[config.mk]
export PLATFORM = asap7
export DESIGN_NAME = kw_reset_sequencer
export DESIGN_NICKNAME = d
export VERILOG_FILES = /design/src/rtl/kw_reset_sequencer.sv
export SDC_FILE = /design/constraint.sdc
export NUM_CORES = 1
export LEC_CHECK = 0
export ABC_AREA = 1
export ABC_CLOCK_PERIOD_IN_PS = 284
export BUFFER_PORTS_ARGS = -buffer_cell BUFx2_ASAP7_75t_R
export CORE_ASPECT_RATIO = 0.7
export CORE_UTILIZATION = 48
export CORNER = BC
export CTS_CLUSTER_SIZE = 30
export DETAILED_ROUTE_END_ITERATION = 16
export PLACE_DENSITY_LB_ADDON = 0.3
export SLEW_MARGIN = 30
export SYNTH_ARGS = -nofsm -noshare
export SYNTH_HDL_FRONTEND = slang
export SYNTH_SLANG_ARGS = --single-unit
[constraint.sdc]
# times in ps, capacitances in fF
create_clock -name clock -period 284 [get_ports clock]
set_input_delay 42.6 -clock clock [delete_from_list [all_inputs] [get_ports clock]]
set_output_delay 42.6 -clock clock [all_outputs]
set_load 0.5 [all_outputs]
[src/rtl/kw_reset_sequencer.sv]
// Ordered reset release for DOMAINS downstream domains: hold, then release one
// domain at a time, waiting for its ready (with optional timeout) before the next.
module kw_reset_sequencer #(
  parameter int DOMAINS     = 4,
  parameter int HOLD_CYCLES = 16,
  parameter int DELAY       = 8,
  parameter int TIMEOUT     = 255,
  localparam int IDX_W      = (DOMAINS > 2) ? $clog2(DOMAINS) : 1
) (
  input  logic               clock,
  input  logic               i_reset,
  input  logic               testmode,
  input  logic               i_sw_reset,
  input  logic [DOMAINS-1:0] i_ready,
  output logic [DOMAINS-1:0] o_reset_n,
  output logic               o_done,
  output logic               o_error,
  output logic [IDX_W-1:0]   o_err_domain
);

  localparam int MAX_HD = (HOLD_CYCLES > DELAY) ? HOLD_CYCLES : DELAY;
  localparam int MAX_C  = (MAX_HD > TIMEOUT) ? MAX_HD : TIMEOUT;
  localparam int CNT_W  = $clog2(MAX_C + 1);

  localparam logic [CNT_W-1:0] HOLD_LAST  = CNT_W'(HOLD_CYCLES - 1);
  localparam logic [CNT_W-1:0] DELAY_LAST = CNT_W'(DELAY - 1);
  localparam logic [CNT_W-1:0] TO_LAST    = CNT_W'((TIMEOUT == 0) ? 0 : TIMEOUT - 1);
  localparam logic [CNT_W-1:0] CNT_ONE    = CNT_W'(1);
  localparam logic [IDX_W-1:0] IDX_LAST   = IDX_W'(DOMAINS - 1);
  localparam logic [IDX_W-1:0] IDX_ONE    = IDX_W'(1);

  typedef enum logic [2:0] {
    ST_HOLD       = 3'd0,
    ST_WAIT_READY = 3'd1,
    ST_GAP        = 3'd2,
    ST_DONE       = 3'd3,
    ST_ERROR      = 3'd4
  } state_t;

  state_t               state_r, state_s;
  logic [IDX_W-1:0]     idx_r, idx_s;
  logic [CNT_W-1:0]     cnt_r, cnt_s;
  logic [DOMAINS-1:0]   rst_n_r, rst_n_s;
  logic                 done_r, done_s;
  logic                 error_r, error_s;
  logic [IDX_W-1:0]     err_dom_r, err_dom_s;

  function automatic logic [DOMAINS-1:0] domain_bit(input logic [IDX_W-1:0] k);
    logic [DOMAINS-1:0] m;
    m    = '0;
    m[k] = 1'b1;
    return m;
  endfunction

  // State and output registers
  always_ff @(posedge clock or posedge i_reset) begin
    if (i_reset) begin
      state_r   <= ST_HOLD;
      idx_r     <= '0;
      cnt_r     <= '0;
      rst_n_r   <= '0;
      done_r    <= 1'b0;
      error_r   <= 1'b0;
      err_dom_r <= '0;
    end else begin
      state_r   <= state_s;
      idx_r     <= idx_s;
      cnt_r     <= cnt_s;
      rst_n_r   <= rst_n_s;
      done_r    <= done_s;
      error_r   <= error_s;
      err_dom_r <= err_dom_s;
    end
  end

  // Next-state and next-output logic; software re-sequence overrides everything
  always_comb begin
    state_s   = state_r;
    idx_s     = idx_r;
    cnt_s     = cnt_r;
    rst_n_s   = rst_n_r;
    done_s    = done_r;
    error_s   = error_r;
    err_dom_s = err_dom_r;
    if (i_sw_reset) begin
      state_s   = ST_HOLD;
      idx_s     = '0;
      cnt_s     = '0;
      rst_n_s   = '0;
      done_s    = 1'b0;
      error_s   = 1'b0;
      err_dom_s = '0;
    end else begin
      case (state_r)
        ST_HOLD: begin
          rst_n_s = '0;
          if (cnt_r == HOLD_LAST) begin
            rst_n_s = domain_bit('0);
            idx_s   = '0;
            cnt_s   = '0;
            state_s = ST_WAIT_READY;
          end else begin
            cnt_s = cnt_r + CNT_ONE;
          end
        end
        ST_WAIT_READY: begin
          // Ready is checked before the timeout so a same-edge arrival wins
          if (i_ready[idx_r]) begin
            if (idx_r == IDX_LAST) begin
              done_s  = 1'b1;
              state_s = ST_DONE;
            end else begin
              cnt_s   = '0;
              state_s = ST_GAP;
            end
          end else if (TIMEOUT != 0) begin
            if (cnt_r == TO_LAST) begin
              error_s   = 1'b1;
              err_dom_s = idx_r;
              rst_n_s   = '0;
              state_s   = ST_ERROR;
            end else begin
              cnt_s = cnt_r + CNT_ONE;
            end
          end else begin
            cnt_s = cnt_r;
          end
        end
        ST_GAP: begin
          if (cnt_r == DELAY_LAST) begin
            idx_s   = idx_r + IDX_ONE;
            rst_n_s = rst_n_r | domain_bit(idx_r + IDX_ONE);
            cnt_s   = '0;
            state_s = ST_WAIT_READY;
          end else begin
            cnt_s = cnt_r + CNT_ONE;
          end
        end
        ST_DONE: begin
          state_s = ST_DONE;
        end
        ST_ERROR: begin
          state_s = ST_ERROR;
        end
        default: begin
          state_s   = ST_HOLD;
          idx_s     = '0;
          cnt_s     = '0;
          rst_n_s   = '0;
          done_s    = 1'b0;
          error_s   = 1'b0;
          err_dom_s = '0;
        end
      endcase
    end
  end

  assign o_reset_n    = testmode ? {DOMAINS{~i_reset}} : rst_n_r;
  assign o_done       = done_r;
  assign o_error      = error_r;
  assign o_err_domain = err_dom_r;

endmodule

==> results of run 1 <==
## worst register-to-register path: cells and delay by family, from the launching register on
kind	cells	stage delay (ps)
AO/OA/AOI/OAI	2	43
buffers and inverters	2	34
flip-flops	1	68
AND/OR/NAND/NOR	4	53
## cells in the mapped netlist
| cell | n | area (um^2) |
|---|---|---|
| BUFx3 | 1 | 0.08748 |
| TIEHIx1 | 1 | 0.04374 |
| NOR3x1 | 1 | 0.1604 |
| NOR3x2 | 1 | 0.2916 |
| NOR2x2 | 3 | 0.4374 |
| NAND2x2 | 7 | 1.021 |
| NOR2x1 | 23 | 2.012 |
| NAND3x1 | 5 | 0.8019 |
| OAI22x1 | 2 | 0.2916 |
| BUFx12f | 1 | 0.2624 |
| NAND3x2 | 1 | 0.2916 |
| OR3x1 | 1 | 0.08748 |
| AO21x1 | 11 | 0.9623 |
| AND3x1 | 6 | 0.5249 |
| BUFx6f | 1 | 0.1458 |
| INVx8 | 1 | 0.1458 |
| AND2x2 | 5 | 0.4374 |
| OAI21x1 | 31 | 3.616 |
| AND4x1 | 1 | 0.1021 |
| AOI21x1 | 12 | 1.400 |
| NAND2x1 | 35 | 3.062 |
| XOR2x2 | 3 | 0.4811 |
| OR4x1 | 1 | 0.1021 |
| INVx4 | 1 | 0.08748 |
| DFFASRHQNx1 | 21 | 7.961 |
| INVx1 | 37 | 1.618 |
| OA21x2 | 3 | 0.3062 |
| INVx2 | 4 | 0.2333 |
## final cells by class
class,count,area (um^2),area share
Sequential cell,21,7.961,0.2630
Inverter,43,2.085,0.06888
Tie cell,21,0.9185,0.03035
Multi-Input combinational cell,152,16.39,0.5414
Tap cell,44,1.283,0.04239
Timing Repair Buffer,16,1.181,0.03902
Clock buffer,4,0.4520,0.01493
## stage by stage
step	hold WS [ps]	instance area [um^2]	worst slack [ps]
2_1_floorplan	36.29	27.85	95.58
3_3_place_gp	37.66	29.82	82.26
6_report	29.43	30.27	72.18
3_5_place_dp	38.03	29.82	79.18
5_1_grt	29.70	30.27	65.06
4_1_cts	29.27	30.27	73.91
## layer usage
layer	vias to the layer above	GRT usage
M2	1013	0.1913
M6	0	0
M4	13	0.01675
M7	-	0
M5	0	0.01192
M1	744	-
M3	87	0.1081
## registers in the layout, indices dropped and copies added, names as in the netlist
register,cells
o_err_domain,2
o_error,1
idx_r,2
rst_n_r,4
state_r,3
cnt_r,8
o_done,1
## cells by family after synthesis
kind of cell | after synthesis | share of synthesized area
XOR/XNOR | 3 | 0.01784
buffers and inverters | 46 | 0.09568
AND/OR/NAND/NOR | 90 | 0.3459
flip-flops | 21 | 0.2951
AO/OA/AOI/OAI | 59 | 0.2438
other | 1 | 0.001622
## worst max path at each step
stage | startpoint | cells after the start | endpoint
2_1_floorplan | idx_r[0] | 10 | rst_n_r[1]
3_3_place_gp | state_r[0] | 8 | idx_r[0]
3_5_place_dp | idx_r[1] | 8 | rst_n_r[2]
4_1_cts | idx_r[1] | 8 | rst_n_r[2]
5_1_grt | idx_r[1] | 8 | rst_n_r[2]
6_report | idx_r[1] | 8 | rst_n_r[2]
## cell usage in the layout (no fill, tap or decap)
cell / count
AO21x1: 11
NOR2x1: 23
BUFx3: 1
INVx2: 4
AND2x2: 5
NOR3x1: 1
AND3x1: 6
TIEHIx1: 21
NOR2x2: 3
OAI22x1: 2
BUFx12: 1
NAND2x2: 7
DFFASRHQNx1: 21
NOR3x2: 1
NAND3x1: 5
INVx8: 1
BUFx2: 18
NAND2x1: 35
AND4x1: 1
OR4x1: 1
NAND3x2: 1
OA21x2: 3
XOR2x2: 3
INVx4: 1
INVx1: 37
AOI21x1: 12
OR3x1: 1
OAI21x1: 31
## power breakdown
part	internal [mW]	switching, mW
logic	0.0806	0.198
registers	0.0887	0.0192
clock network	0.0383	0.0360
==> impl_metrics.toml, run 1 <==
[clock_network]
clkLatencyLatePin_ps = 36
ctsResizeCount = 0
clock-sinks = 21
path_clk_slew_ps = 29
holdBufCountCts = 0
htreeDepth = 1
numCtsBuffers = 3
post-cts-setup-buffers = 0
cts_root_buf = "BUFx2"
clock_path_buffers = 2
cts_tree = "done"

[setup_path]
reg2reg_from = "idx_r[1]"
r2r_setup_slack_ps = 72
critical_path.max_fanout = 7
cpPeakStageDelay_ps = 68
r2r_end = "rst_n_r[2]"
crit_required_ps = 307
end_kind = "register"
crit_type = "register to register"
arrival_ps = 235
path_cells = "INVx2 -> AOI21x1 -> NOR2x2 -> AOI21x1 -> INVx4 -> NAND2x2 -> NAND2x1 -> NAND2x1"
startpoint_type = "register"
crit_family = "flip-flops"
critPathSlowestCell = "DFFASRHQNx1"
crit_buf_inv = 2
ff2ff_path_depth = 8

[timing]
period_share = 0.7458
rsz0062_at_grt = "no"
max-slew-margin-rel = 0.5918
worst_slew_pin_slew_ps = 130.6
setup_violations = 0
drv_slew = 0
fmax_ghz = 4.721
setup_tns_ps = 0
clock_skew_ps = 3.474
hold_violations = 0
fin_crit_ps = 211.8

[placed_design]
dp_cells = 297
hpwl_um = 382.1
portBuffers = 15
place.gp.congestion = 0.5329

[routing]
top_layer_used = "M5"
post-route-drc-count = 0
ant_nets = 0
routed_wl_um = 457
wl_per_cell_um = 1.518
wl_m4_um = 33
wl_m3_um = 186
viasPerCell = 6.169
drtIter0Drc = 49
wl_m2_um = 224
num_vias = 1857
drt_first_pass_iters = 2

[power]
finalPower_mw = 0.4607
p_per_area_mw_per_mm2 = 15220
p_leak_nw = 15.53
vdd_ir_drop_max_v = 0.006245

[die]
start_util = 0.5096
die-area_um2 = 90.64
ios = 16
rows = 22
die_w_um = 10.96
die-height_um = 8.271
design.core.area_um2 = 52.93

[cells_and_area]
antenna_cells = 0
final_cells = 301
area_growth_pct = 12.22
drive_gt1_frac = 0.1907
final_core_util = 0.5719
n_fill_cell = 286
nets = 266

[global_routing]
grt_max_degree = 22
gr-total-overflow = 0
grt_pass1_vias = 1650
grt_pass1_wl_um = 779
grt.total_usage = 0.06709

[run_status]
outcome = "complete, no violations"

[min_path]
hp-start = "i_sw_reset"
hold_path_class = "input port to register"
hold_path_depth = 3
whs_endpoint = "state_r[2]"

[synth]
synth_cells = 220
ys_warn_count = 1
synth-seq-cells = 21
syn_area_um2 = 26.97
ys_seq_area_frac = 0.2951
yosysUniqueCellTypes = 28
syn_area_per_cell_um2 = 0.1226

[flow_run]
drv_cap = 0
Power figures use the tool's default switching activity.
==> run 2, diff against run 1 <==
ABC_CLOCK_PERIOD_IN_PS = 200   (was 284)
clock period = 200 ps   (was 284 ps; I/O delays follow)
==> run 2 against run 1 <==
  * Register-to-register slack got worse by 66 ps
  * Clock skew grew 0.34 ps
  * Combinational power grew 65%
  * Cell area increased by 6.2%
  * Count of clock-buffer cells in the layout did not move
  * Cell count grew 6.6%
  * Via count increased by 2.3%
  * Total power up 54%
  * Setup slack worse by 66 ps
  * Fmax grew 9.1%
  * Wire length up 8.1%
==> impl_metrics.toml, run 2 (synthesis gave the netlist of run 1 again) <==
[global_routing]
grt_pass1_wl_um = 792
grt_pass1_vias = 1665
grt_max_degree = 22
gr-total-overflow = 0
grt.total_usage = 0.06889

[timing]
drv_slew = 0
setup_violations = 0
worst_slew_pin_slew_ps = 132.4
max-slew-margin-rel = 0.5863
fin_crit_ps = 194.1
setup_tns_ps = 0
rsz0062_at_grt = "no"
clock_skew_ps = 3.815
period_share = 0.9706
fmax_ghz = 5.152
hold_violations = 0

[cells_and_area]
top_regs = "cnt_r (8), rst_n_r (4), state_r (3)"
largest_reg_flops = 8
fin_area_um2 = 32.15
final_common_cell = "INVx1"
final_cell_mix = "INVx1, NAND2x1, OAI21x1, NOR2x1"
regMostFlops = "cnt_r"
antenna_cells = 0
nets = 286
area_growth_pct = 19.19
drive_gt1_frac = 0.2527
final_core_util = 0.6074

[setup_path]
reg2reg_from = "idx_r[0]"
crit_type = "register to register"
ff2ff_path_depth = 10
end_kind = "register"
r2r_end = "rst_n_r[1]"
setup.worst_path.start = "idx_r[0]"
path_cells = "BUFx6f -> INVx8 -> NAND2x1 -> AOI21x1 -> NOR2x2 -> AOI21x1 -> INVx4 -> NAND2x2 -> NAND2x1 -> NAND2x1"
crit_top_cell = "NAND2x1"
critical_path.max_fanout = 10
arrival_ps = 218
crit_required_ps = 224
startpoint_type = "register"
r2r_setup_slack_ps = 6
critPathSlowestCell = "DFFASRHQNx1"
cpPeakStageDelay_ps = 45

[placed_design]
dpl_cell_area_um2 = 31.10
portBuffers = 15
place.gp.congestion = 0.5437
hpwl_um = 415.2

[run_status]
outcome = "complete, no violations"

[power]
p_leak_nw = 18.07
vdd_ir_drop_max_v = 0.008813
p_per_area_mw_per_mm2 = 22130

[routing]
num_vias = 1899
drtIter0Drc = 28
wl_per_cell_um = 1.539
viasPerCell = 5.916
ant_nets = 0
post-route-drc-count = 0
drt_first_pass_iters = 2
routed_wl_um = 494

[min_path]
hp-start = "i_sw_reset"
whs_endpoint = "state_r[2]"
hold_path_depth = 3
hold_path_class = "input port to register"

[flow_run]
drv_cap = 0

[die]
die-height_um = 8.271
ios = 16
design.core.area_um2 = 52.93
start_util = 0.5096
rows = 22
die-area_um2 = 90.64
die_w_um = 10.96

[clock_network]
clock_path_buffers = 2
htreeDepth = 1
path_clk_slew_ps = 26
numCtsBuffers = 3
holdBufCountCts = 0
clock-sinks = 21
clkLatencyLatePin_ps = 36
cts_root_buf = "BUFx2"
cts_tree = "done"
-- run 2: cell types whose count changed in the layout (fill, tap and decap cells not counted), sizes merged --
cell,change
BUF,+20
-- run 2: worst max-delay path by stage --
stage | slack (ps) | to | cells past startpoint
after detailed placement | 9 | cnt_r[2] | 7
after global placement | 10 | cnt_r[2] | 7
after CTS | 5 | cnt_r[2] | 8
final | 6 | rst_n_r[1] | 10
after floorplan | 12 | rst_n_r[1] | 10
after global routing | 0.1 | rst_n_r[1] | 10
-- run 2: metal layers --
metal | global-route usage | routed length, um | up-vias
M1 | - | - | 783
M4 | 0.01984 | 42 | 11
M2 | 0.1889 | 229 | 1019
M3 | 0.1166 | 212 | 86
M5 | 0.01049 | 10 | 0
M7 | 0 | 0 | -
M6 | 0 | 0 | 0
-- run 2: power breakdown --
part	total [mW]	switching, mW	internal, mW	leakage, nW
Combinational	0.461	0.301	0.160	15.6
Clock	0.105	0.0506	0.0543	0.359
Sequential	0.146	0.0198	0.126	2.13
-- run 2: worst max-delay path, delay by kind of cell (launching register included) --
family	cells	cell delay (ps)
AOI/OAI and AO/OA	2	36
DFF	1	45
buffers and inverters	3	38
and+or+nand+nor	5	57
-- run 2: area by class of cell --
type / count / area, um^2
inverter: 43 / 2.100
tie: 21 / 0.9185
tap: 44 / 1.283
fill: 306 / 20.78
multi-input combinational: 152 / 16.39
timing repair buffer: 36 / 3.047
clock buffer: 4 / 0.4520
sequential: 21 / 7.961
-- run 2: through the flow --
stage / setup WS, ps / hold slack (ps) / std cells / power [mW]
finish: 5.885 / 18.16 / 321 / 0.7115
global route: 0.1075 / 17.11 / 321 / 0.7386
CTS: 5.443 / 17.60 / 315 / 0.6887
detailed placement: 8.704 / 37.78 / 311 / 0.5842
global placement: 10.07 / 37.64 / 311 / 0.5797
floorplan: 11.58 / 36.29 / 240 / 0.5175
-- run 2: timing repair --
action,CTS,global route
setup buffers,0,6
resized for setup,0,1
endpoints found under the setup margin,0,9
==> run 3, diff against run 2 <==
MAX_ROUTING_LAYER = M5   (was unset)
REMOVE_ABC_BUFFERS = 1   (was unset)
==> run 3 against run 2 <==
  * Global-route usage up 2.2 points
  * Via count down 0.47%
  * Combinational power down 3%
  * Total power down 1.4%
  * Non-clock buffer count down 1
==> impl_metrics.toml, run 3 (synthesis gave the netlist of run 1 again) <==
[run_status]
outcome = "complete, no violations"

[clock_network]
numCtsBuffers = 3
cts_root_buf = "BUFx2"
cts_tree = "done"
holdBufCountCts = 0
htreeDepth = 1
clock_path_buffers = 2
clkLatencyLatePin_ps = 36
path_clk_slew_ps = 27
clock-sinks = 21

[global_routing]
gr-total-overflow = 0
grt_use_m4 = 0.01543
grt.total_usage = 0.09131
grt_pass1_wl_um = 812
groute.layer.m3.usage = 0.1138
grt_use_m2 = 0.1978
top_usage_layer = "M2"
grt_max_degree = 22
grt_pass1_vias = 1644

[routing]
wl_per_cell_um = 1.494
wl_m3_um = 199
wl_m4_um = 37
viasPerCell = 5.906
ant_nets = 0
drt_first_pass_iters = 4
routed_wl_um = 478
post-route-drc-count = 0
drtIter0Drc = 14
num_vias = 1890
wl_m2_um = 229

[die]
rows = 22
die-height_um = 8.271
die_w_um = 10.96
die-area_um2 = 90.64
design.core.area_um2 = 52.93
start_util = 0.5096
ios = 16

[timing]
drv_slew = 0
clock_skew_ps = 2.994
setup_ws_ps = 9.206
setup_violations = 0
setup_tns_ps = 0
period_share = 0.9540
fin_crit_ps = 190.8
max-slew-margin-rel = 0.5809
worst_slew_pin_slew_ps = 134.1
hold_violations = 0
fmax_ghz = 5.241

[power]
p_per_area_mw_per_mm2 = 21870
vdd_ir_drop_max_v = 0.008003
finalPower_mw = 0.7013
p_leak_nw = 18.03

[cells_and_area]
antenna_cells = 0
n_fill_cell = 298
drive_gt1_frac = 0.2500
final_common_cell = "INVx1"
largest_reg_flops = 8
area_growth_pct = 18.86
final_core_util = 0.6058
nets = 285
top_regs = "cnt_r (8), rst_n_r (4), state_r (3)"
regMostFlops = "cnt_r"
final_cell_mix = "INVx1, NAND2x1, OAI21x1, NOR2x1"

[setup_path]
crit_required_ps = 223
ff2ff_path_depth = 7
critical_path.max_fanout = 7
arrival_ps = 214
end_kind = "register"
startpoint_type = "register"
crit_type = "register to register"
r2r_setup_slack_ps = 9
r2r_end = "cnt_r[5]"
reg2reg_from = "state_r[0]"

[placed_design]
portBuffers = 15
hpwl_um = 399
dpl_worst_slack_ps = 6.558
place.gp.congestion = 0.5801

[min_path]
whs_endpoint = "state_r[2]"
hold_path_depth = 3
hp-start = "i_sw_reset"
hold_path_class = "input port to register"

[flow_run]
drv_cap = 0
-- run 3: cell types whose count changed in the layout (fill, tap and decap cells not counted) --
cell,change
BUFx3,-1
-- run 3: layer usage --
layer  vias to the layer above  part of all wire
M3                          83              0.42
M1                         782                 -
M6                           0                 0
M2                        1011              0.48
M4                          14             0.077
M7                           -                 0
M5                           0             0.025
-- run 3: worst max path at each step --
stage	start	to	slack [ps]	depth (start not counted)
final	state_r[0]	cnt_r[5]	9	7
after CTS	cnt_r[4]	cnt_r[5]	4	7
after detailed placement	cnt_r[4]	cnt_r[2]	7	7
after global placement	cnt_r[4]	cnt_r[2]	9	7
after global routing	idx_r[0]	rst_n_r[3]	-0.06	10
after floorplan	idx_r[0]	rst_n_r[1]	-17	9
-- run 3: cell type report --
cell class	instances	area, um^2	share of cell area
repair buffers	35	2.960	0.09231
clock buffers	4	0.4520	0.01410
tie cells	21	0.9185	0.02865
multi-input cells	152	16.39	0.5111
flip-flops and latches	21	7.961	0.2483
well taps	44	1.283	0.04002
inverters	43	2.100	0.06548
-- run 3: timing repair --
action | in CTS | in global routing
resized for setup | 0 | 1
setup buffers | 0 | 5
endpoints found under the setup margin | 0 | 11
-- run 3: stage by stage --
step	hold WS, ps	cells	cell area [um^2]
floorplan	33.12	237	27.35
global placement	37.53	311	31.10
detailed placement	37.91	311	31.10
CTS	17.04	315	31.55
global route	19.10	320	32.06
finish	18.60	320	32.06
-- run 3: worst max-delay path: stages (launching register included) --
cell,delay [ps]
DFFASRHQNx1,59
NOR2x2,22
NAND2x2,23
NOR2x1,16
AOI21x1,18
NAND2x2,10
BUFx6f,17
OAI21x1,11
-- run 3: power breakdown --
part           leakage, nW  internal (mW)  total (mW)  switching (mW)
Sequential            2.13          0.126       0.147          0.0212
Clock                0.359         0.0543       0.105          0.0512
Combinational         15.5          0.153       0.449           0.295
Total                 18.0          0.334       0.701           0.368
